The PDK used here is IHP SG13G2 with a modified .lib file: the timing, capacitance and power values were changed, while the .lef, .gds and wire RC files are unchanged. All results below are for the modified .lib, and differ from what the original PDK gives.

==> src/rtl/mac_window_accum.sv <==
// mac_window_accum
//  Sums consecutive unsigned MAC results over a window of WIN_LEN samples and
//  presents each window total on a one-entry valid/ready output buffer. A
//  flush closes a partial window early; an empty window never produces a
//  result.
//
//  Optional feature macro: MAC_ACCUM_AVG_EN
//    defined   -> sum_out carries the window sum >> $clog2(WIN_LEN)
//                 (WIN_LEN must be a power of two)
//    undefined -> sum_out carries the raw window sum
//
//  Ports
//    clk        in   1       clock, all logic on posedge
//    reset      in   1       synchronous reset, active-high
//    in_data    in   DATA_W  MAC result (unsigned)
//    in_valid   in   1       in_data valid
//    in_ready   out  1       stage accepts in_data this cycle
//    flush      in   1       close the current (partial) window
//    sum_out    out  ACC_W   window total (or mean in the averaging build)
//    sum_count  out  CNT_W   number of samples in the emitted window
//    sum_valid  out  1       sum_out/sum_count valid
//    sum_ready  in   1       downstream accepts the result
module mac_window_accum #(
  parameter int DATA_W  = 16,
  parameter int WIN_LEN = 8,
  parameter int CNT_W   = $clog2(WIN_LEN + 1),
  parameter int ACC_W   = DATA_W + $clog2(WIN_LEN)
) (
  input  logic              clk,
  input  logic              reset,
  input  logic [DATA_W-1:0] in_data,
  input  logic              in_valid,
  output logic              in_ready,
  input  logic              flush,
  output logic [ACC_W-1:0]  sum_out,
  output logic [CNT_W-1:0]  sum_count,
  output logic              sum_valid,
  input  logic              sum_ready
);

  // Elaboration-time sanity checks on the window length.
  if (WIN_LEN < 2) begin : g_bad_win_len
    $error("mac_window_accum: WIN_LEN must be >= 2");
  end

`ifdef MAC_ACCUM_AVG_EN
  if ((WIN_LEN & (WIN_LEN - 1)) != 0) begin : g_bad_avg_len
    $error("mac_window_accum: WIN_LEN must be a power of two when averaging");
  end
  localparam int SHIFT = $clog2(WIN_LEN);
`endif

  typedef enum logic {
    ST_ACCUM = 1'b0,
    ST_HOLD  = 1'b1
  } state_t;

  state_t             state_q, state_d;
  logic [ACC_W-1:0]   acc_q, acc_d;
  logic [CNT_W-1:0]   cnt_q, cnt_d;
  logic [ACC_W-1:0]   sum_q, sum_d;
  logic [CNT_W-1:0]   count_q, count_d;

  logic               xfer;
  logic               close_win;
  logic [CNT_W-1:0]   eff_cnt;
  logic [ACC_W-1:0]   acc_next;
  logic [ACC_W-1:0]   result;

  always_comb begin
    state_d   = state_q;
    acc_d     = acc_q;
    cnt_d     = cnt_q;
    sum_d     = sum_q;
    count_d   = count_q;

    xfer      = in_valid && (state_q == ST_ACCUM);
    // Count and sum as they will stand once this cycle's sample (if any) is in.
    eff_cnt   = cnt_q + CNT_W'(xfer);
    acc_next  = xfer ? (acc_q + ACC_W'(in_data)) : acc_q;

    // A window closes when the last slot fills, or on flush provided it
    // would not produce an empty result. Flush is meaningless while holding.
    close_win = (state_q == ST_ACCUM) &&
                ((xfer && (cnt_q == CNT_W'(WIN_LEN - 1))) ||
                 (flush && (eff_cnt != '0)));

`ifdef MAC_ACCUM_AVG_EN
    // Partial windows are still divided by WIN_LEN; consumers rescale
    // using sum_count.
    result    = acc_next >> SHIFT;
`else
    result    = acc_next;
`endif

    case (state_q)
      ST_ACCUM: begin
        if (close_win) begin
          sum_d   = result;
          count_d = eff_cnt;
          acc_d   = '0;
          cnt_d   = '0;
          state_d = ST_HOLD;
        end else begin
          acc_d   = acc_next;
          cnt_d   = eff_cnt;
        end
      end
      ST_HOLD: begin
        // No bypass: the stage reopens for input only on the next cycle.
        if (sum_ready) begin
          state_d = ST_ACCUM;
        end
      end
      default: begin
        state_d = ST_ACCUM;
      end
    endcase
  end

  always_ff @(posedge clk) begin
    if (reset) begin
      state_q <= ST_ACCUM;
      acc_q   <= '0;
      cnt_q   <= '0;
      sum_q   <= '0;
      count_q <= '0;
    end else begin
      state_q <= state_d;
      acc_q   <= acc_d;
      cnt_q   <= cnt_d;
      sum_q   <= sum_d;
      count_q <= count_d;
    end
  end

  assign in_ready  = (state_q == ST_ACCUM);
  assign sum_valid = (state_q == ST_HOLD);
  assign sum_out   = sum_q;
  assign sum_count = count_q;

endmodule
==> config.mk <==
export PLATFORM = ihp-sg13g2
export DESIGN_NAME = mac_window_accum
export DESIGN_NICKNAME = d
export VERILOG_FILES = /design/src/rtl/mac_window_accum.sv
export SDC_FILE = /design/constraint.sdc
export NUM_CORES = 1
export LEC_CHECK = 0
export ABC_AREA = 0
export ABC_CLOCK_PERIOD_IN_PS = 2300
export BUFFER_PORTS_ARGS = -buffer_cell sg13g2_buf_4
export CORE_AREA = 20 20 158 161
export CTS_CLUSTER_SIZE = 5
export DETAILED_ROUTE_END_ITERATION = 16
export DIE_AREA = 0 0 178 181
export LIB_FILES = /design/modified/sg13g2_stdcell_typ_1p20V_25C.lib
export SYNTH_ARGS = -nofsm -noshare
export SYNTH_HDL_FRONTEND = slang
export SYNTH_SLANG_ARGS = --single-unit
==> constraint.sdc <==
create_clock -name clk -period 2.3 [get_ports clk]
set_input_delay 0.46 -clock clk [delete_from_list [all_inputs] [get_ports clk]]
set_output_delay 0.46 -clock clk [all_outputs]
set_load 0.05 [all_outputs]
==> ihp-sg13g2_excerpts/config.mk <==
# From ihp-sg13g2/config.mk (excerpt)
# The design's config.mk overrides what is set with ?=.
export DONT_USE_CELLS += \
sg13g2_lgcp_1 \
sg13g2_sighold \
sg13g2_slgcp_1 \
sg13g2_dfrbp_2
export IO_PLACER_V ?= Metal2
export IO_PLACER_H ?= Metal3
export CORE_MARGIN ?= 17.5
export PLACE_DENSITY ?= 0.65
export MIN_ROUTING_LAYER    ?= Metal2
export MAX_ROUTING_LAYER    ?= Metal5
==> ihp-sg13g2_excerpts/tech.lef <==
# From ihp-sg13g2/lef/sg13g2_tech.lef (excerpt)
LAYER Metal1
  TYPE ROUTING ;
  DIRECTION HORIZONTAL ;
  PITCH 0.42 ;
  WIDTH 0.16 ;
END Metal1
LAYER Metal2
  TYPE ROUTING ;
  DIRECTION VERTICAL ;
  PITCH 0.48 ;
  WIDTH 0.20 ;
END Metal2
LAYER Metal3
  TYPE ROUTING ;
  DIRECTION HORIZONTAL ;
  PITCH 0.42 ;
  WIDTH 0.20 ;
END Metal3
LAYER Metal4
  TYPE ROUTING ;
  DIRECTION VERTICAL ;
  PITCH 0.48 ;
  WIDTH 0.20 ;
END Metal4
LAYER Metal5
  TYPE ROUTING ;
  DIRECTION HORIZONTAL ;
  PITCH 0.42 ;
  WIDTH 0.20 ;
END Metal5
# From ihp-sg13g2/lef/sg13g2_stdcell.lef (excerpt)
SITE CoreSite
  CLASS CORE ;
  SIZE 0.48 BY 3.78 ;
END CoreSite
==> ihp-sg13g2_excerpts/setRC.tcl <==
# From ihp-sg13g2/setRC.tcl (excerpt)
# Resistance in kohm and capacitance in pF, per um of wire. Final timing uses extracted values instead.
set_layer_rc -layer Metal2 -resistance 2.53519E-03 -capacitance 1.69121E-04
set_layer_rc -layer Metal3 -resistance 1.54329E-03 -capacitance 1.82832E-04
set_layer_rc -layer Metal4 -resistance 6.31424E-04 -capacitance 1.66454E-04
set_layer_rc -layer Metal5 -resistance 6.84051E-04 -capacitance 8.57431E-05
set_wire_rc -signal -resistance 2.07259E-03 -capacitance 1.73072E-04
set_wire_rc -clock -resistance 2.48603E-03 -capacitance 1.44812E-04
==> ihp-sg13g2_excerpts/modified/cells.lib <==
/* modified .lib: these are not the original PDK's values */
/* Excerpt of the modified library that the flow read. Cells: for some kinds of gate, the type with
   the most instances after synthesis of the first run. It also covers part of the worst setup path
   after layout of the first run. Some of that path's arcs have their delay table, with only the
   index points near the path's slews and loads. Where several tables fit an arc's edges, the
   slowest sets its delay; tables that set no delay on this path are left out. Further tables are
   examples, with their first few index points only. Everything else is left out. */
/* /design/modified/sg13g2_stdcell_typ_1p20V_25C.lib (modified) */
library (sg13g2_stdcell_typ_1p20V_25C) {
  delay_model : table_lookup;
  capacitive_load_unit (1,pf);
  leakage_power_unit : "1pW";
  time_unit : "1ns";
  voltage_unit : "1V";
  input_threshold_pct_fall : 50;
  input_threshold_pct_rise : 50;
  nom_voltage : 1.2;
  output_threshold_pct_fall : 50;
  output_threshold_pct_rise : 50;
  slew_lower_threshold_pct_fall : 20;
  slew_lower_threshold_pct_rise : 20;
  slew_upper_threshold_pct_fall : 80;
  slew_upper_threshold_pct_rise : 80;
  power_lut_template (POWER_7x7ds1) {
    variable_1 : input_transition_time;
    variable_2 : total_output_net_capacitance;
  }
  lu_table_template (TIMING_DELAY_7x7ds1) {
    variable_1 : input_net_transition;
    variable_2 : total_output_net_capacitance;
  }
  power_lut_template (passive_POWER_7x1ds1) {
    variable_1 : input_transition_time;
  }
  cell (sg13g2_a21oi_1) {
    area : 9.072;
    cell_leakage_power : 82.4234;
    pin (Y) {
      direction : "output";
      function : "!((A1*A2)+B1)";
      max_capacitance : 0.3;
    }
    pin (A1) {
      direction : "input";
      capacitance : 0.00232072;
    }
    pin (A2) {
      direction : "input";
      capacitance : 0.00234811;
    }
    pin (B1) {
      direction : "input";
      capacitance : 0.00221628;
    }
  }
  cell (sg13g2_a22oi_1) {
    area : 10.8486;
    pin (Y) {
      direction : "output";
      function : "!((A1*A2)+(B1*B2))";
      max_capacitance : 0.3;
      timing () {
        related_pin : "A2";
        timing_sense : negative_unate;
        timing_type : combinational;
        when : "(A1 * B1)";
        cell_rise (TIMING_DELAY_7x7ds1) {
          index_1 ("0.0186, 0.0966, 0.174");
          index_2 ("0.001, 0.0234");
          values ( \
            "0.0834923, 0.261351", \
            "0.124355, 0.307293", \
            "0.149935, 0.345859" \
          );
        }
      }
    }
    pin (A1) {
      direction : "input";
      capacitance : 0.00238978;
    }
    pin (A2) {
      direction : "input";
      capacitance : 0.00238368;
    }
    pin (B1) {
      direction : "input";
      capacitance : 0.00233916;
    }
    pin (B2) {
      direction : "input";
      capacitance : 0.00232185;
    }
  }
  cell (sg13g2_and2_1) {
    area : 9.072;
    cell_leakage_power : 110.088;
    pin (X) {
      direction : "output";
      function : "(A*B)";
      max_capacitance : 0.3;
      timing () {
        related_pin : "A";
        timing_sense : positive_unate;
        timing_type : combinational;
        cell_rise (TIMING_DELAY_7x7ds1) {
          index_1 ("0.0186, 0.0966");
          index_2 ("0.001, 0.0234");
          values ( \
            "0.0696124, 0.141836", \
            "0.103412, 0.176657" \
          );
        }
      }
    }
    pin (A) {
      direction : "input";
      capacitance : 0.00261884;
    }
    pin (B) {
      direction : "input";
      capacitance : 0.0026122;
    }
  }
  cell (sg13g2_buf_1) {
    area : 7.2576;
    cell_leakage_power : 118.039;
    pin (X) {
      direction : "output";
      function : "A";
      max_capacitance : 0.3;
      timing () {
        related_pin : "A";
        timing_sense : positive_unate;
        timing_type : combinational;
        cell_rise (TIMING_DELAY_7x7ds1) {
          index_1 ("0.0186, 0.0966, 0.174");
          index_2 ("0.001, 0.0234, 0.039");
          values ( \
            "0.0760424, 0.176432, 0.243103", \
            "0.126951, 0.228319, 0.295099", \
            "0.158796, 0.261292, 0.327945" \
          );
        }
      }
    }
    pin (A) {
      direction : "input";
      capacitance : 0.00172018;
    }
  }
  cell (sg13g2_dfrbpq_1) {
    area : 48.9888;
    cell_leakage_power : 439.044;
    pin (Q) {
      direction : "output";
      function : "IQ";
      max_capacitance : 0.3;
    }
    pin (CLK) {
      direction : "input";
      capacitance : 0.0026035;
      internal_power () {
        rise_power (passive_POWER_7x1ds1) {
          index_1 ("0.0186, 0.0966");
          values ( \
            "0.00718042, 0.00692933" \
          );
        }
      }
    }
    pin (D) {
      direction : "input";
      capacitance : 0.00133444;
    }
    pin (RESET_B) {
      direction : "input";
      capacitance : 0.00478146;
    }
    ff (IQ,IQN) {
      clear : "RESET_B'";
      clocked_on : "CLK";
      next_state : "D";
    }
  }
  cell (sg13g2_dfrbpq_2) {
    area : 50.8032;
    pin (Q) {
      direction : "output";
      function : "IQ";
      max_capacitance : 0.6;
      timing () {
        related_pin : "CLK";
        timing_sense : non_unate;
        timing_type : rising_edge;
        cell_fall (TIMING_DELAY_7x7ds1) {
          index_1 ("0.0186, 0.0966");
          index_2 ("0.001, 0.0468, 0.078");
          values ( \
            "0.156788, 0.215419, 0.248374", \
            "0.192111, 0.250674, 0.283665" \
          );
        }
      }
    }
    pin (CLK) {
      direction : "input";
      capacitance : 0.00261232;
    }
    pin (D) {
      direction : "input";
      capacitance : 0.00133788;
    }
    pin (RESET_B) {
      direction : "input";
      capacitance : 0.00482288;
    }
    ff (IQ,IQN) {
      clear : "RESET_B'";
      clocked_on : "CLK";
      next_state : "D";
    }
  }
  cell (sg13g2_inv_1) {
    area : 5.4432;
    cell_leakage_power : 97.0249;
    pin (Y) {
      direction : "output";
      function : "!(A)";
      max_capacitance : 0.3;
      timing () {
        related_pin : "A";
        timing_sense : negative_unate;
        timing_type : combinational;
        cell_rise (TIMING_DELAY_7x7ds1) {
          index_1 ("0.0186, 0.0966");
          index_2 ("0.001, 0.0234");
          values ( \
            "0.0257059, 0.106121", \
            "0.0497917, 0.159224" \
          );
        }
      }
    }
    pin (A) {
      direction : "input";
      capacitance : 0.00235131;
    }
  }
  cell (sg13g2_mux2_1) {
    area : 18.144;
    cell_leakage_power : 226.632;
    pin (X) {
      direction : "output";
      function : "(!S*A0)+(S*A1)";
      max_capacitance : 0.3;
      timing () {
        related_pin : "A0";
        timing_sense : positive_unate;
        timing_type : combinational;
        cell_rise (TIMING_DELAY_7x7ds1) {
          index_1 ("0.0186, 0.0966, 0.174");
          index_2 ("0.001, 0.0234");
          values ( \
            "0.122087, 0.231219", \
            "0.176967, 0.286613", \
            "0.214313, 0.325339" \
          );
        }
      }
    }
    pin (A0) {
      direction : "input";
      capacitance : 0.00208541;
    }
    pin (A1) {
      direction : "input";
      capacitance : 0.00216346;
    }
    pin (S) {
      direction : "input";
      capacitance : 0.00378773;
    }
  }
  cell (sg13g2_nand2_1) {
    area : 7.2576;
    cell_leakage_power : 95.8698;
    pin (Y) {
      direction : "output";
      function : "!(A*B)";
      max_capacitance : 0.3;
    }
    pin (A) {
      direction : "input";
      capacitance : 0.00305909;
    }
    pin (B) {
      direction : "input";
      capacitance : 0.00315681;
    }
  }
  cell (sg13g2_nand4_1) {
    area : 10.8864;
    pin (Y) {
      direction : "output";
      function : "!(A*B*C*D)";
      max_capacitance : 0.3;
      timing () {
        related_pin : "A";
        timing_sense : negative_unate;
        timing_type : combinational;
        cell_rise (TIMING_DELAY_7x7ds1) {
          index_1 ("0.0966, 0.174");
          index_2 ("0.001, 0.0234, 0.039");
          values ( \
            "0.0740607, 0.188937, 0.251741", \
            "0.091751, 0.237562, 0.307372" \
          );
        }
      }
    }
    pin (A) {
      direction : "input";
      capacitance : 0.00304329;
    }
    pin (B) {
      direction : "input";
      capacitance : 0.00319096;
    }
    pin (C) {
      direction : "input";
      capacitance : 0.00321081;
    }
    pin (D) {
      direction : "input";
      capacitance : 0.0031793;
    }
  }
  cell (sg13g2_nor2_1) {
    area : 7.2576;
    cell_leakage_power : 97.0205;
    pin (Y) {
      direction : "output";
      function : "!(A+B)";
      max_capacitance : 0.3;
      timing () {
        related_pin : "A";
        timing_sense : negative_unate;
        timing_type : combinational;
        cell_rise (TIMING_DELAY_7x7ds1) {
          index_1 ("0.0186, 0.0966");
          index_2 ("0.001, 0.0234, 0.039");
          values ( \
            "0.0432063, 0.178105, 0.270577", \
            "0.0675789, 0.210161, 0.302945" \
          );
        }
      }
      internal_power () {
        related_pin : "B";
        rise_power (POWER_7x7ds1) {
          index_1 ("0.0186, 0.0966");
          index_2 ("0.001, 0.0234, 0.039");
          values ( \
            "0.00214703, 0.00254861, 0.00255102", \
            "0.00206685, 0.00230515, 0.00233929" \
          );
        }
      }
    }
    pin (A) {
      direction : "input";
      capacitance : 0.00261498;
    }
    pin (B) {
      direction : "input";
      capacitance : 0.00251039;
    }
  }
  cell (sg13g2_o21ai_1) {
    area : 9.072;
    cell_leakage_power : 92.4472;
    pin (Y) {
      direction : "output";
      function : "!((A1+A2)*B1)";
      max_capacitance : 0.3;
      timing () {
        related_pin : "B1";
        timing_sense : negative_unate;
        timing_type : combinational;
        when : "(!A1 * A2)";
        cell_fall (TIMING_DELAY_7x7ds1) {
          index_1 ("0.0186, 0.0966, 0.174");
          index_2 ("0.001, 0.0234");
          values ( \
            "0.0396923, 0.163047", \
            "0.0667143, 0.214376", \
            "0.0810635, 0.258255" \
          );
        }
      }
    }
    pin (A1) {
      direction : "input";
      capacitance : 0.00249495;
    }
    pin (A2) {
      direction : "input";
      capacitance : 0.00247204;
    }
    pin (B1) {
      direction : "input";
      capacitance : 0.00237513;
    }
  }
  cell (sg13g2_or2_1) {
    area : 9.072;
    cell_leakage_power : 180.385;
    pin (X) {
      direction : "output";
      function : "(A+B)";
      max_capacitance : 0.3;
    }
    pin (A) {
      direction : "input";
      capacitance : 0.00229594;
    }
    pin (B) {
      direction : "input";
      capacitance : 0.00213632;
    }
  }
  cell (sg13g2_or4_1) {
    area : 14.5152;
    pin (X) {
      direction : "output";
      function : "(A+B+C+D)";
      max_capacitance : 0.3;
      timing () {
        related_pin : "A";
        timing_sense : positive_unate;
        timing_type : combinational;
        cell_rise (TIMING_DELAY_7x7ds1) {
          index_1 ("0.0966, 0.174");
          index_2 ("0.001, 0.0234, 0.039");
          values ( \
            "0.132756, 0.216142, 0.269182", \
            "0.168479, 0.253346, 0.306193" \
          );
        }
      }
    }
    pin (A) {
      direction : "input";
      capacitance : 0.0024067;
    }
    pin (B) {
      direction : "input";
      capacitance : 0.00232235;
    }
    pin (C) {
      direction : "input";
      capacitance : 0.00229188;
    }
    pin (D) {
      direction : "input";
      capacitance : 0.00221553;
    }
  }
  cell (sg13g2_tiehi) {
    area : 7.2576;
    cell_leakage_power : 59.2274;
    pin (L_HI) {
      direction : "output";
      function : "1";
    }
  }
  cell (sg13g2_xnor2_1) {
    area : 14.5152;
    pin (Y) {
      direction : "output";
      function : "!(A^B)";
      max_capacitance : 0.3;
      timing () {
        related_pin : "A";
        timing_sense : non_unate;
        timing_type : combinational;
        cell_rise (TIMING_DELAY_7x7ds1) {
          index_1 ("0.0966, 0.174, 0.3294");
          index_2 ("0.001, 0.0234");
          values ( \
            "0.11799, 0.31476", \
            "0.142628, 0.354768", \
            "0.175507, 0.425537" \
          );
        }
      }
    }
    pin (A) {
      direction : "input";
      capacitance : 0.00500339;
    }
    pin (B) {
      direction : "input";
      capacitance : 0.0045286;
    }
  }
  cell (sg13g2_xor2_1) {
    area : 14.5152;
    cell_leakage_power : 175.576;
    pin (X) {
      direction : "output";
      function : "(A^B)";
      max_capacitance : 0.3;
      internal_power () {
        related_pin : "B";
        rise_power (POWER_7x7ds1) {
          index_1 ("0.0186, 0.0966");
          index_2 ("0.001, 0.0234");
          values ( \
            "0.00482401, 0.00453976", \
            "0.00435092, 0.00431324" \
          );
        }
      }
    }
    pin (A) {
      direction : "input";
      capacitance : 0.00511329;
    }
    pin (B) {
      direction : "input";
      capacitance : 0.00457069;
    }
  }
}
The following results are with the modified .lib, not the original.
-- Word-level counts from Yosys, hierarchy flattened
Cells that the tools add are included.
- bits in registers: 47
- output and inout port bits: 25
- word-level logic and storage cells: 22
- input port bits: 21
- multiplexer cells: 6
- equality and inequality tests: 1
- bitwise gates (word level): 1
- reduce and logical (&&, ||, !) cells: 7
- $add $sub $neg: 2
- operators with widths (operator ; number):
    $mux 19 ; 2
    $add 19x16->19 ; 1
    $add 4x1->4 ; 1
    $eq 4x3->1 const B ; 1
    $logic_and 1x1->1 ; 4
    $mux 4 ; 1
    $reduce_bool 4->1 ; 1
    $mux 1 ; 2
    $pmux 1 s2 ; 1
    $reduce_and 2->1 ; 1
    $logic_or 1x1->1 ; 1
    $not 1->1 ; 1

-- Logic depth before layout (Yosys ltp)
Gate-level depths: netlist of the first run.
- word-level depth: 9
- mapped depth: 13

-- Least setup slack after synthesis of the first run
OpenSTA, ideal clock, no wires.
- path kind: input port to flip-flop
- start: in in_data[1]
- end: reg acc_q[15]
- slack: -175 ps
- required time: 2179 ps
- cell stages on the path: 11
- arrival: 2354 ps
- setup time: 121 ps
- buffers on the path: 0
- cells stage by stage: a22oi_1 > o21ai_1 > a221oi_1 > or4_1 > o21ai_1 > nand4_1 > nand4_1 > a221oi_1 > xnor2_1 > nand4_1 > nand3_1
- word-level cells in the longest chain between the ends: 3
- ends and longest elaborated chain (item ; line ; source):
    start: declaration ; 31 ; input logic [DATA_W-1:0] in_data,
    $add 19x16->19 ; 80 ; acc_next = xfer ? (acc_q + ACC_W'(in_data)) : acc_q;
    $mux 19 ; 80 ;
    $mux 19 ; 98 ; if (close_win) begin
    end signal: assignment ; 124 ; acc_q <= '0;
    end signal: assignment ; 130 ; acc_q <= acc_d;
    end: declaration ; 59 ; logic [ACC_W-1:0] acc_q, acc_d;
Every way passes these cells.
A chain may end at the register's enable or synchronous reset.

-- Final worst setup path of the first run
- start: reg acc_q[1]
- end: reg acc_q[15]
- word-level cells in the longest chain between the ends: 3
- ends and longest elaborated chain (item ; line):
    $add 19x16->19 ; 80
    $mux 19 ; 80
    $mux 19 ; 98
Every way passes these cells.

-- The excerpt's cells in the synthesized netlist of the first run
- instances and area (cell ; number ; total area (sq um)):
    nor2_1 ; 70 ; 508.0
    dfrbpq_1 ; 47 ; 2302.5
    o21ai_1 ; 27 ; 244.9
    nand2_1 ; 27 ; 196.0
    a21oi_1 ; 25 ; 226.8
    a22oi_1 ; 19 ; 206.1
    xor2_1 ; 17 ; 246.8
    buf_1 ; 15 ; 108.9
    xnor2_1 ; 12 ; 174.2
    or2_1 ; 9 ; 81.6
    and2_1 ; 7 ; 63.5
    inv_1 ; 7 ; 38.1
    nand4_1 ; 6 ; 65.3
    or4_1 ; 4 ; 58.1
    mux2_1 ; 2 ; 36.3
    tiehi ; 1 ; 7.3
    types not in the excerpt (17) ; 95 ; 1056.0
    all cells ; 390 ; 5620.3

-- Slew, load and delay along the final worst setup path of the first run
With extracted wires. A load is pins plus wire; the timer also models wire resistance, so a delay can differ from the table's value at that load.
- path kind: flip-flop to flip-flop
- clock arrival at the launching flip-flop: 0.3809 ns
- arcs (cell ; timing arc ; edge in and out ; wire delay to the input (ns) ; slew at the input (ns) ; fanout ; load capacitance (pF) ; arc delay (ns)):
    dfrbpq_2 ; CLK -> Q ; rise -> fall ; 0.0000 ; 0.0826 ; 3 ; 0.0118 ; 0.1995
    a22oi_1 ; A2 -> Y ; fall -> rise ; 0.0002 ; 0.0296 ; 2 ; 0.0062 ; 0.1306
    o21ai_1 ; A1 -> Y ; rise -> fall ; 0.0001 ; 0.1230 ; 3 ; 0.0154 ; 0.1924
    a221oi_1 ; A2 -> Y ; fall -> rise ; 0.0003 ; 0.1472 ; 1 ; 0.0035 ; 0.2517
    or4_1 ; A -> X ; rise -> rise ; 0.0000 ; 0.1603 ; 2 ; 0.0074 ; 0.1861
    o21ai_1 ; B1 -> Y ; rise -> fall ; 0.0001 ; 0.0537 ; 4 ; 0.0153 ; 0.1373
    nand4_1 ; A -> Y ; fall -> rise ; 0.0002 ; 0.1379 ; 2 ; 0.0089 ; 0.1300
    nand4_1 ; B -> Y ; rise -> fall ; 0.0001 ; 0.1001 ; 2 ; 0.0089 ; 0.2295
    a221oi_1 ; A2 -> Y ; fall -> rise ; 0.0001 ; 0.1916 ; 1 ; 0.0060 ; 0.2978
    xnor2_1 ; A -> Y ; rise -> rise ; 0.0001 ; 0.2008 ; 4 ; 0.0164 ; 0.2986
    a21o_1 ; A2 -> X ; rise -> rise ; 0.0002 ; 0.2490 ; 1 ; 0.0048 ; 0.2342
    nand3_1 ; A -> Y ; rise -> fall ; 0.0000 ; 0.0531 ; 1 ; 0.0016 ; 0.0834
- arrival: 2.7533 ns
- required time: 2.5627 ns
- slack: -0.1906 ns

The following results are with the modified .lib, not the original.
==> results of run 1 <==
## path summary, 6_finish.rpt
kind / startpoint / end / slack [ps] / cells after the start
worst max-delay path: acc_q[1]$_SDFFE_PP0N_ / acc_q[15]$_SDFFE_PP0N_ / -190 / 11
worst min-delay path: sum_count[3]$_SDFFE_PP0P_ / sum_count[3]$_SDFFE_PP0P_ / 300 / 2
worst max register to register: acc_q[1]$_SDFFE_PP0N_ / acc_q[15]$_SDFFE_PP0N_ / -190 / 11
worst min register to register: sum_count[3]$_SDFFE_PP0P_ / sum_count[3]$_SDFFE_PP0P_ / 300 / 2
## repair_timing
action / CTS / global route
setup buffers: 3 / 3
gates resized for setup: 8 / 11
pin swaps: 28 / 24
endpoints found under the setup margin: 13 / 22
## power by group through the flow
stage	clock network (uW)	registers [uW]	logic, uW
global route	373	815	497
global placement	0	822	424
floorplan	0	875	226
finish	323	809	446
detailed placement	0	825	431
CTS	343	809	441
## metrics by stage
stage	worst slack [ps]	power (uW)
floorplan	-143	1100
global placement	-484	1250
detailed placement	-576	1260
CTS	-154	1590
global route	-396	1680
finish	-191	1580
## cell type report
class,count,area [um2]
flip-flops and latches,47,2300
fillers,1241,11600
tie cells,47,341
inverters,7,39.9
multi-input cells,310,3080
repair buffers,125,1240
clock buffers,10,145
## logic make-up after synthesis
group,count (synthesis),synth area share
AO/OA/AOI/OAI,82,0.147
buffers and inverters,32,0.0575
multiplexers,2,0.00646
flip-flops,47,0.410
AND/OR/NAND/NOR,197,0.303
other,1,0.00129
XOR/XNOR,29,0.0749
## worst max-delay path: cells and delay by family, from the launching register on
kind | cells | cell delay (ps)
AO/OA/AOI/OAI | 6 | 1240
AND/OR/NAND/NOR | 4 | 630
XOR/XNOR | 1 | 300
flip-flops | 1 | 200
## flip-flops by register name (all words and copies together), names as in the netlist
signal,count
acc_q,19
sum_out,19
cnt_q,4
sum_count,4
sum_valid,1
## cell usage after synthesis, drive strengths merged
cell type,count,share of area
and4,3,0.0077
xor2,17,0.044
or4,4,0.010
and2,7,0.011
a21o,5,0.011
nand3b,4,0.0090
dfrbpq,47,0.41
a221oi,4,0.010
o21ai,27,0.044
nor4,2,0.0039
nor3,27,0.044
nor2b,5,0.0081
nand3,19,0.031
tiehi,1,0.0013
xnor2,12,0.031
nand4,6,0.012
or2,11,0.018
nand2b,7,0.011
nand2,27,0.035
inv,7,0.0068
a22oi,19,0.037
buf,25,0.051
and3,2,0.0045
a21oi,27,0.046
or3,2,0.0052
mux2,2,0.0065
nor2,71,0.092
## cells in the final DEF (no fill, tap or decap), types with 9 or more instances in the layout
master / n
o21ai_1: 27
xnor2_1: 12
buf_1: 74
dfrbpq_1: 46
xor2_1: 17
or2_1: 9
tiehi: 47
nor2_1: 66
nor3_1: 22
buf_4: 55
a22oi_1: 19
nand2_1: 26
nand3_1: 19
a21oi_1: 19
## layer usage
| metal | GRT usage | up-vias | share of wire |
|---|---|---|---|
| Metal2 | 0.123 | 1299 | 0.52 |
| Metal3 | 0.0840 | 50 | 0.46 |
| Metal4 | 0 | 0 | 0.029 |
| Metal1 | - | 1656 | - |
| Metal5 | 0 | - | 0 |
==> results.py, run 1 <==
metrics = {
    "run_status": {
        "status": "complete, but fails checks",
        "violations": "setup timing",
    },
    "power_and_ir_drop": {
        "pwr-share-clk": 0.205,
        "p_per_area_nw_per_um2": 221,
        "power_switching_uw": 491,
        "power.leakage_uw": 0.764,
        "p_sw_frac": 0.311,
        "max-vdd-ir-drop_v": 0.00417,
        "p_seq_frac": 0.513,
        "internal_power_uw": 1090,
        "comb_power_share": 0.283,
    },
    "final_layout": {
        "fin_cells": 546,
        "post-route-util": 0.382,
        "nNetsFinal": 568,
        "synthToLayoutAreaGrowth_pct": 27.2,
        "stdcell_area_um2": 7150,
        "antenna_cells": 0,
        "drive_gt1_frac": 0.159,
    },
    "place": {
        "place_inst": 530,
        "gp_congestion": 0.486,
        "port_buffers": 45,
        "dp_hpwl_um": 9390,
        "placed_area_um2": 6880,
    },
    "drt": {
        "wl_metal2_um": 6150,
        "dr.pass1.iters": 4,
        "metal4_length_um": 340,
        "via_per_inst": 5.50,
        "vias": 3005,
        "routedWlPerCell_um": 21.8,
        "wl_um": 11900,
        "wl_metal3_um": 5420,
        "drt-initial-drc-count": 106,
        "drtAntennaViolNets": 0,
        "remaining_drc_errors": 0,
    },
    "timing": {
        "setup_tns_ps": -1730,
        "slew_viol_final": 0,
        "max_freq_mhz": 402,
        "hold_viol": 0,
        "layout_setup_ws_ps": -191,
        "maxSlewHeadroom": 0.862,
        "drv_fanout": 0,
        "fin_skew_ps": 16.3,
        "finalCriticalPeriod_ps": 2490,
        "finalSetupViolCount": 14,
        "worstMarginPinSlew_ps": 347,
        "hold_slack_ps": 301,
        "fin_crit_sh": 1.08,
        "rsz0062_at_grt": "true",
    },
    "cts": {
        "max-clock-path-buffers": 2,
        "cts_max_level": 3,
        "cts_root_buf": "buf_4",
        "cts_hold_buffers": 0,
        "cts_tree": "done",
        "cts_buffers": 9,
        "insertion_delay_ps": 380,
        "clk_pin_slew_ps": 80,
        "clkSinkCount": 47,
    },
    "synthesis": {
        "yosysWarnings": 1,
        "ys_types": 33,
        "syn-cell-area_um2": 5620,
        "avgSynthCellArea_um2": 14.4,
        "synth-seq-cells": 47,
        "syn_inst": 390,
        "yosysSeqAreaShare": 0.410,
    },
    "setup_path": {
        "critPathKind": "reg2reg",
        "crit_required_ps": 2560,
        "startpoint_type": "flip-flop",
        "cp-end-kind": "flip-flop",
        "critPathSlowestCell": "a221oi_1",
        "crit_fanout": 4,
        "slowest_delay_ps": 300,
        "arrival_ps": 2750,
        "path_cells": "a22oi_1 > o21ai_1 > a221oi_1 > or4_1 > o21ai_1 > nand4_1 > nand4_1 > a221oi_1 > xnor2_1 > a21o_1 > nand3_1",
    },
    "job": {
        "max-cap-violations": 0,
    },
    "die": {
        "core-area_um2": 18700,
        "initial_core_util": 0.300,
        "rows": 36,
        "fp.dieArea_um2": 32200,
        "die_y_um": 181,
        "tap_cells": 0,
        "io_pins": 46,
        "die_x_um": 178,
    },
    "global_routing": {
        "grt_pass1_vias": 3114,
        "antenna_found_initial": 0,
        "grt.total_usage": 0.0508,
        "grt_max_degree": 9,
        "grt_pass1_wl_um": 18800,
        "grt_overflow": 0,
    },
    "hold_path": {
        "min_path_type": "reg2reg",
    },
}
(Power assumes the default switching activity.)
==> inputs of run 2 (changes only) <==
--- a/config.mk
+++ b/config.mk
@@ -6,8 +6,8 @@
 export NUM_CORES = 1
 export LEC_CHECK = 0
 export ABC_AREA = 0
-export ABC_CLOCK_PERIOD_IN_PS = 2300
-export BUFFER_PORTS_ARGS = -buffer_cell sg13g2_buf_4
+export ABC_CLOCK_PERIOD_IN_PS = 2600
+export BUFFER_PORTS_ARGS = -buffer_cell sg13g2_buf_2
 export CORE_AREA = 20 20 158 161
 export CTS_CLUSTER_SIZE = 5
 export DETAILED_ROUTE_END_ITERATION = 16
==> constraint.sdc (replaced) <==
create_clock -name clk -period 2.6 [get_ports clk]
set_input_delay 0.52 -clock clk [delete_from_list [all_inputs] [get_ports clk]]
set_output_delay 0.52 -clock clk [all_outputs]
set_load 0.05 [all_outputs]
The following results are with the modified .lib, not the original.
==> run 2 against run 1 <==
  * Power is 13% lower
  * Critical path depth is 2 higher
  * Clock skew is 5.0 ps lower
  * The run still ends with setup timing unresolved
  * Clock power is 11% lower
  * Largest power group unchanged
  * Wire length is 3.9% higher
==> results.py, run 2 (same netlist as run 1, synthesis figures left out) <==
metrics = {
    "setup_path": {
        "cp-end-kind": "flip-flop",
        "path_delay_family": "compound AO/OA/AOI/OAI gates",
        "rrSetupSlack_ps": 40,
        "cp.depth": 13,
        "crit_fanout": 4,
        "crit_buf_inv": 2,
        "crit_required_ps": 2870,
        "path_cells": "buf_2 > a22oi_1 > o21ai_1 > a221oi_1 > or4_1 > o21ai_1 > nand4_1 > nand4_1 > a221oi_1 > xnor2_1 > buf_1 > and4_1 > nor3_1",
        "r2r_cells": 12,
        "crit_start": "in_data[1]",
        "slowest_delay_ps": 330,
        "r2r-end": "sum_out[15]$_SDFFE_PP0P_",
        "startpoint_type": "input pin",
        "critPathSlowestCell": "a221oi_1",
        "crit_path_end": "sum_out[15]$_SDFFE_PP0P_",
        "r2r-start": "acc_q[6]$_SDFFE_PP0N_",
        "arrival_ps": 2880,
        "critPathKind": "in2reg",
    },
    "power_and_ir_drop": {
        "max-vdd-ir-drop_v": 0.00441,
        "p_per_area_nw_per_um2": 203,
        "power_uw": 1370,
        "power.leakage_uw": 0.780,
    },
    "global_routing": {
        "grt_overflow": 0,
        "antenna_found_initial": 0,
        "grt_max_degree": 9,
        "grt_pass1_vias": 3017,
        "grt_pass1_wl_um": 19000,
        "grt.total_usage": 0.0516,
    },
    "final_layout": {
        "final_common_cell": "nor2_1",
        "antenna_cells": 0,
        "mostFrequentLayoutCells": "nor2_1, buf_1, tiehi, buf_2, dfrbpq_1",
        "register_area_um2": 2310,
        "drive_gt1_frac": 0.143,
        "nFillCells": 1252,
        "nNetsFinal": 552,
        "synthToLayoutAreaGrowth_pct": 20.0,
        "multiInputGateArea_um2": 3040,
    },
    "timing": {
        "maxSlewHeadroom": 0.865,
        "drv_fanout": 0,
        "fin_crit_sh": 1.00,
        "finalSetupViolCount": 1,
        "worstMarginPinSlew_ps": 338,
        "rsz0062_at_grt": "true",
        "slew_viol_final": 0,
        "layout_setup_ws_ps": -12.4,
        "finalCriticalPeriod_ps": 2610,
        "hold_viol": 0,
        "max_freq_mhz": 383,
        "fin_skew_ps": 11.3,
    },
    "place": {
        "post-place-ws_ps": -371,
        "dp_hpwl_um": 9750,
        "port_buffers": 45,
        "gp_congestion": 0.480,
    },
    "cts": {
        "cts_buffers": 9,
        "cts_hold_buffers": 0,
        "clkSinkCount": 47,
        "cts_root_buf": "buf_4",
        "cts_tree": "done",
        "cts_max_level": 3,
        "clk_pin_slew_ps": 70,
        "max-clock-path-buffers": 2,
        "insertion_delay_ps": 380,
    },
    "die": {
        "tap_cells": 0,
        "io_pins": 46,
        "initial_core_util": 0.300,
        "die_x_um": 178,
        "rows": 36,
        "die_y_um": 181,
        "fp.dieArea_um2": 32200,
        "core-area_um2": 18700,
    },
    "drt": {
        "vias": 3035,
        "remaining_drc_errors": 0,
        "drt-initial-drc-count": 105,
        "via_per_inst": 5.73,
        "wl_um": 12400,
        "dr.pass1.iters": 4,
        "drtAntennaViolNets": 0,
        "routedWlPerCell_um": 23.4,
    },
    "run_status": {
        "violations": "setup timing",
        "status": "complete, but fails checks",
    },
    "hold_path": {
        "whs_path_depth": 2,
        "min_path_type": "reg2reg",
    },
    "job": {
        "max-cap-violations": 0,
    },
}
==> run 2: changes by cell type in the layout (fill, tap and decap cells not counted), moves of 3 or more <==
cell      previous run  this run
nor3_1              22        26
buf_1               74        63
nor2_2               5         2
buf_2                6        46
nor2_1              66        69
dfrbpq_2             1         5
buf_4               55        10
a21oi_2              8         4
a21oi_1             19        23
dfrbpq_1            46        42
nor3_2               5         1
==> run 2: per-layer routing <==
metal | global-route usage | vias up | wire [um] | part of all wire
Metal2 | 0.130 | 1367 | 6590 | 0.53
Metal5 | 0 | - | 0 | 0
Metal4 | 0 | 0 | 328 | 0.027
Metal1 | - | 1620 | - | -
Metal3 | 0.0808 | 48 | 5460 | 0.44
==> run 2: area by class of cell <==
type	instances	area share
Timing Repair Buffer	109	0.130
Multi-Input combinational cell	310	0.450
Tie cell	47	0.0506
Clock buffer	10	0.0215
Inverter	7	0.00565
Sequential cell	47	0.343
==> run 2: worst min path at each step <==
stage | from | to | slack, ps
after floorplan | cnt_q[3]$_SDFFE_PP0N_ | cnt_q[3]$_SDFFE_PP0N_ | 260
after global placement | sum_count[3]$_SDFFE_PP0P_ | sum_count[3]$_SDFFE_PP0P_ | 290
after detailed placement | sum_count[3]$_SDFFE_PP0P_ | sum_count[3]$_SDFFE_PP0P_ | 280
after CTS | sum_count[3]$_SDFFE_PP0P_ | sum_count[3]$_SDFFE_PP0P_ | 300
after global routing | sum_count[3]$_SDFFE_PP0P_ | sum_count[3]$_SDFFE_PP0P_ | 320
final | sum_count[3]$_SDFFE_PP0P_ | sum_count[3]$_SDFFE_PP0P_ | 300
==> run 2: worst min-delay path, stage by stage, from the launching register on <==
cell	delay, ps
dfrbpq_1	180
nor2_1	60
nor3_1	40
==> run 2: repair_timing <==
item                       CTS  global route
setup buffers                0            10
setup endpoints to repair    0            11
resized for setup            0            14
==> run 2: stage by stage <==
| stage | std cells | area (um2) | utilization | setup TNS (ps) | hold slack (ps) |
|---|---|---|---|---|---|
| 2_1_floorplan | 436 | 5950 | - | 0 | 262 |
| 3_3_place_gp | 510 | 6470 | 0.345 | -2000 | 285 |
| 3_5_place_dp | 510 | 6470 | 0.345 | -3210 | 284 |
| 4_1_cts | 520 | 6620 | 0.353 | 0 | 304 |
| 5_1_grt | 530 | 6750 | 0.360 | -1190 | 324 |
| 6_report | 530 | 6750 | 0.360 | -12.4 | 302 |
==> run 2: power breakdown <==
part / switching (uW) / internal, uW / total, uW
registers: 35.1 / 685 / 720
clock network: 161 / 126 / 288
logic: 236 / 124 / 360
total: 433 / 935 / 1370
==> inputs of run 3 (changes only) <==
--- a/config.mk
+++ b/config.mk
@@ -13,6 +13,7 @@
 export DETAILED_ROUTE_END_ITERATION = 16
 export DIE_AREA = 0 0 178 181
 export LIB_FILES = /design/modified/sg13g2_stdcell_typ_1p20V_25C.lib
+export REMOVE_ABC_BUFFERS = 1
 export SYNTH_ARGS = -nofsm -noshare
 export SYNTH_HDL_FRONTEND = slang
 export SYNTH_SLANG_ARGS = --single-unit
The following results are with the modified .lib, not the original.
==> run 3 against run 2 <==
  * Critical endpoint is now acc_q[15]$_SDFFE_PP0N_
  * The run still ends with setup timing unresolved
  * Via count is 0.76% lower
  * First-iteration DRC count is 55% higher
  * Sequential power hardly changed
  * Largest cell class unchanged
  * Clock skew is 2.0 ps higher
  * Global-route usage is 0.085 points lower
  * Maximum frequency is 3.4% lower
  * Die area stayed put
  * Combinational power is 1% lower
  * Core utilization is 0.16 points lower
==> results.py, run 3 (same netlist as run 1, synthesis figures left out) <==
metrics = {
    "run_status": {
        "status": "complete, but fails checks",
        "violations": "setup timing",
    },
    "cts": {
        "insertion_delay_ps": 360,
        "cts_max_level": 3,
        "cts_root_buf": "buf_4",
        "cts_hold_buffers": 0,
        "clkSinkCount": 47,
        "max-clock-path-buffers": 2,
        "clk_pin_slew_ps": 70,
        "cts_buffers": 9,
        "cts_tree": "done",
    },
    "timing": {
        "fin_crit_sh": 1.04,
        "fin_skew_ps": 13.3,
        "layout_setup_ws_ps": -105,
        "rsz0062_at_grt": "true",
        "finalCriticalPeriod_ps": 2710,
        "maxSlewHeadroom": 0.838,
        "setup_tns_ps": -141,
        "hold_viol": 0,
        "finalSetupViolCount": 2,
        "hold_slack_ps": 293,
        "drv_fanout": 0,
        "worstMarginPinSlew_ps": 406,
        "max_freq_mhz": 370,
        "slew_viol_final": 0,
    },
    "setup_path": {
        "critPathKind": "in2reg",
        "startpoint_type": "input pin",
        "rrSetupSlack_ps": -50,
        "cp-end-kind": "flip-flop",
        "arrival_ps": 2940,
        "crit_required_ps": 2830,
        "crit_fanout": 4,
    },
    "global_routing": {
        "grt_max_degree": 9,
        "grt_pass1_vias": 3064,
        "antenna_found_initial": 0,
        "grt_overflow": 0,
        "grt_pass1_wl_um": 18800,
        "grt.total_usage": 0.0507,
    },
    "die": {
        "core-area_um2": 18700,
        "fp.dieArea_um2": 32200,
        "die_x_um": 178,
        "tap_cells": 0,
        "die_y_um": 181,
        "initial_core_util": 0.300,
        "rows": 36,
        "io_pins": 46,
    },
    "drt": {
        "wl_metal2_um": 6510,
        "via_per_inst": 5.73,
        "drt-initial-drc-count": 163,
        "vias": 3012,
        "wl_metal3_um": 5220,
        "remaining_drc_errors": 0,
        "drtAntennaViolNets": 0,
        "highest_layer": "Metal4",
        "dr.pass1.iters": 4,
        "wl_um": 12000,
        "routedWlPerCell_um": 22.9,
        "metal4_length_um": 291,
    },
    "final_layout": {
        "synthToLayoutAreaGrowth_pct": 19.5,
        "nNetsFinal": 548,
        "final_common_cell": "nor2_1",
        "fin_cells": 526,
        "drive_gt1_frac": 0.139,
        "antenna_cells": 0,
        "mostFrequentLayoutCells": "nor2_1, buf_1, buf_2, tiehi, dfrbpq_1",
    },
    "hold_path": {
        "min_path_type": "reg2reg",
    },
    "place": {
        "gp_congestion": 0.489,
        "place_inst": 509,
        "port_buffers": 45,
        "dp_hpwl_um": 9570,
    },
    "power_and_ir_drop": {
        "p_per_area_nw_per_um2": 202,
        "power.leakage_uw": 0.781,
        "max-vdd-ir-drop_v": 0.00132,
    },
    "job": {
        "max-cap-violations": 0,
    },
}
-- run 3: path summary, 6_finish.rpt --
check	from	endpoint	cells after the start
max	in_data[1]	acc_q[15]$_SDFFE_PP0N_	13
min	cnt_q[3]$_SDFFE_PP0N_	cnt_q[3]$_SDFFE_PP0N_	1
max reg2reg	acc_q[0]$_SDFFE_PP0N_	acc_q[15]$_SDFFE_PP0N_	12
min reg2reg	cnt_q[3]$_SDFFE_PP0N_	cnt_q[3]$_SDFFE_PP0N_	1
-- run 3: worst max-delay path: stages --
cell and delay [ps]:
buf_8 90, a22oi_1 140, o21ai_1 180, buf_2 180, a22oi_1 150, a22oi_1 220, nor4_2 180, or4_1 160
nand2_2 100, a221oi_1 310, xnor2_1 340, a21o_1 250, nand3_1 110
-- run 3: cell type report --
type	count	area, um2
clock buffer	10	145
fill	1270	12000
inverter	7	38.1
multi-input combinational	310	3020
sequential	47	2310
tie	47	341
timing repair buffer	105	865
-- run 3: timing repair --
| action | in CTS | in global routing |
|---|---|---|
| pin swaps | 3 | 31 |
| setup buffers | 0 | 8 |
| setup endpoints to repair | 1 | 14 |
| resized for setup | 0 | 10 |
-- run 3: metal layers --
layer / track usage / up-vias
Metal1: - / 1615
Metal2: 0.126 / 1335
Metal3: 0.0816 / 62
Metal4: 0 / 0
Metal5: 0 / -
-- run 3: metrics by stage --
step                utilization  cell area [um2]  worst slack [ps]  power [uW]
floorplan                     -             5670              -130         949
global placement          0.345             6470              -244        1070
detailed placement        0.345             6470              -375        1080
CTS                       0.353             6610              15.2        1360
global route              0.358             6720              -266        1450
finish                    0.358             6720              -105        1360
-- run 3: power by group --
group | switching [uW] | internal, uW | total (uW)
clock | 153 | 126 | 280
combinational | 234 | 122 | 356
sequential | 34.8 | 684 | 719
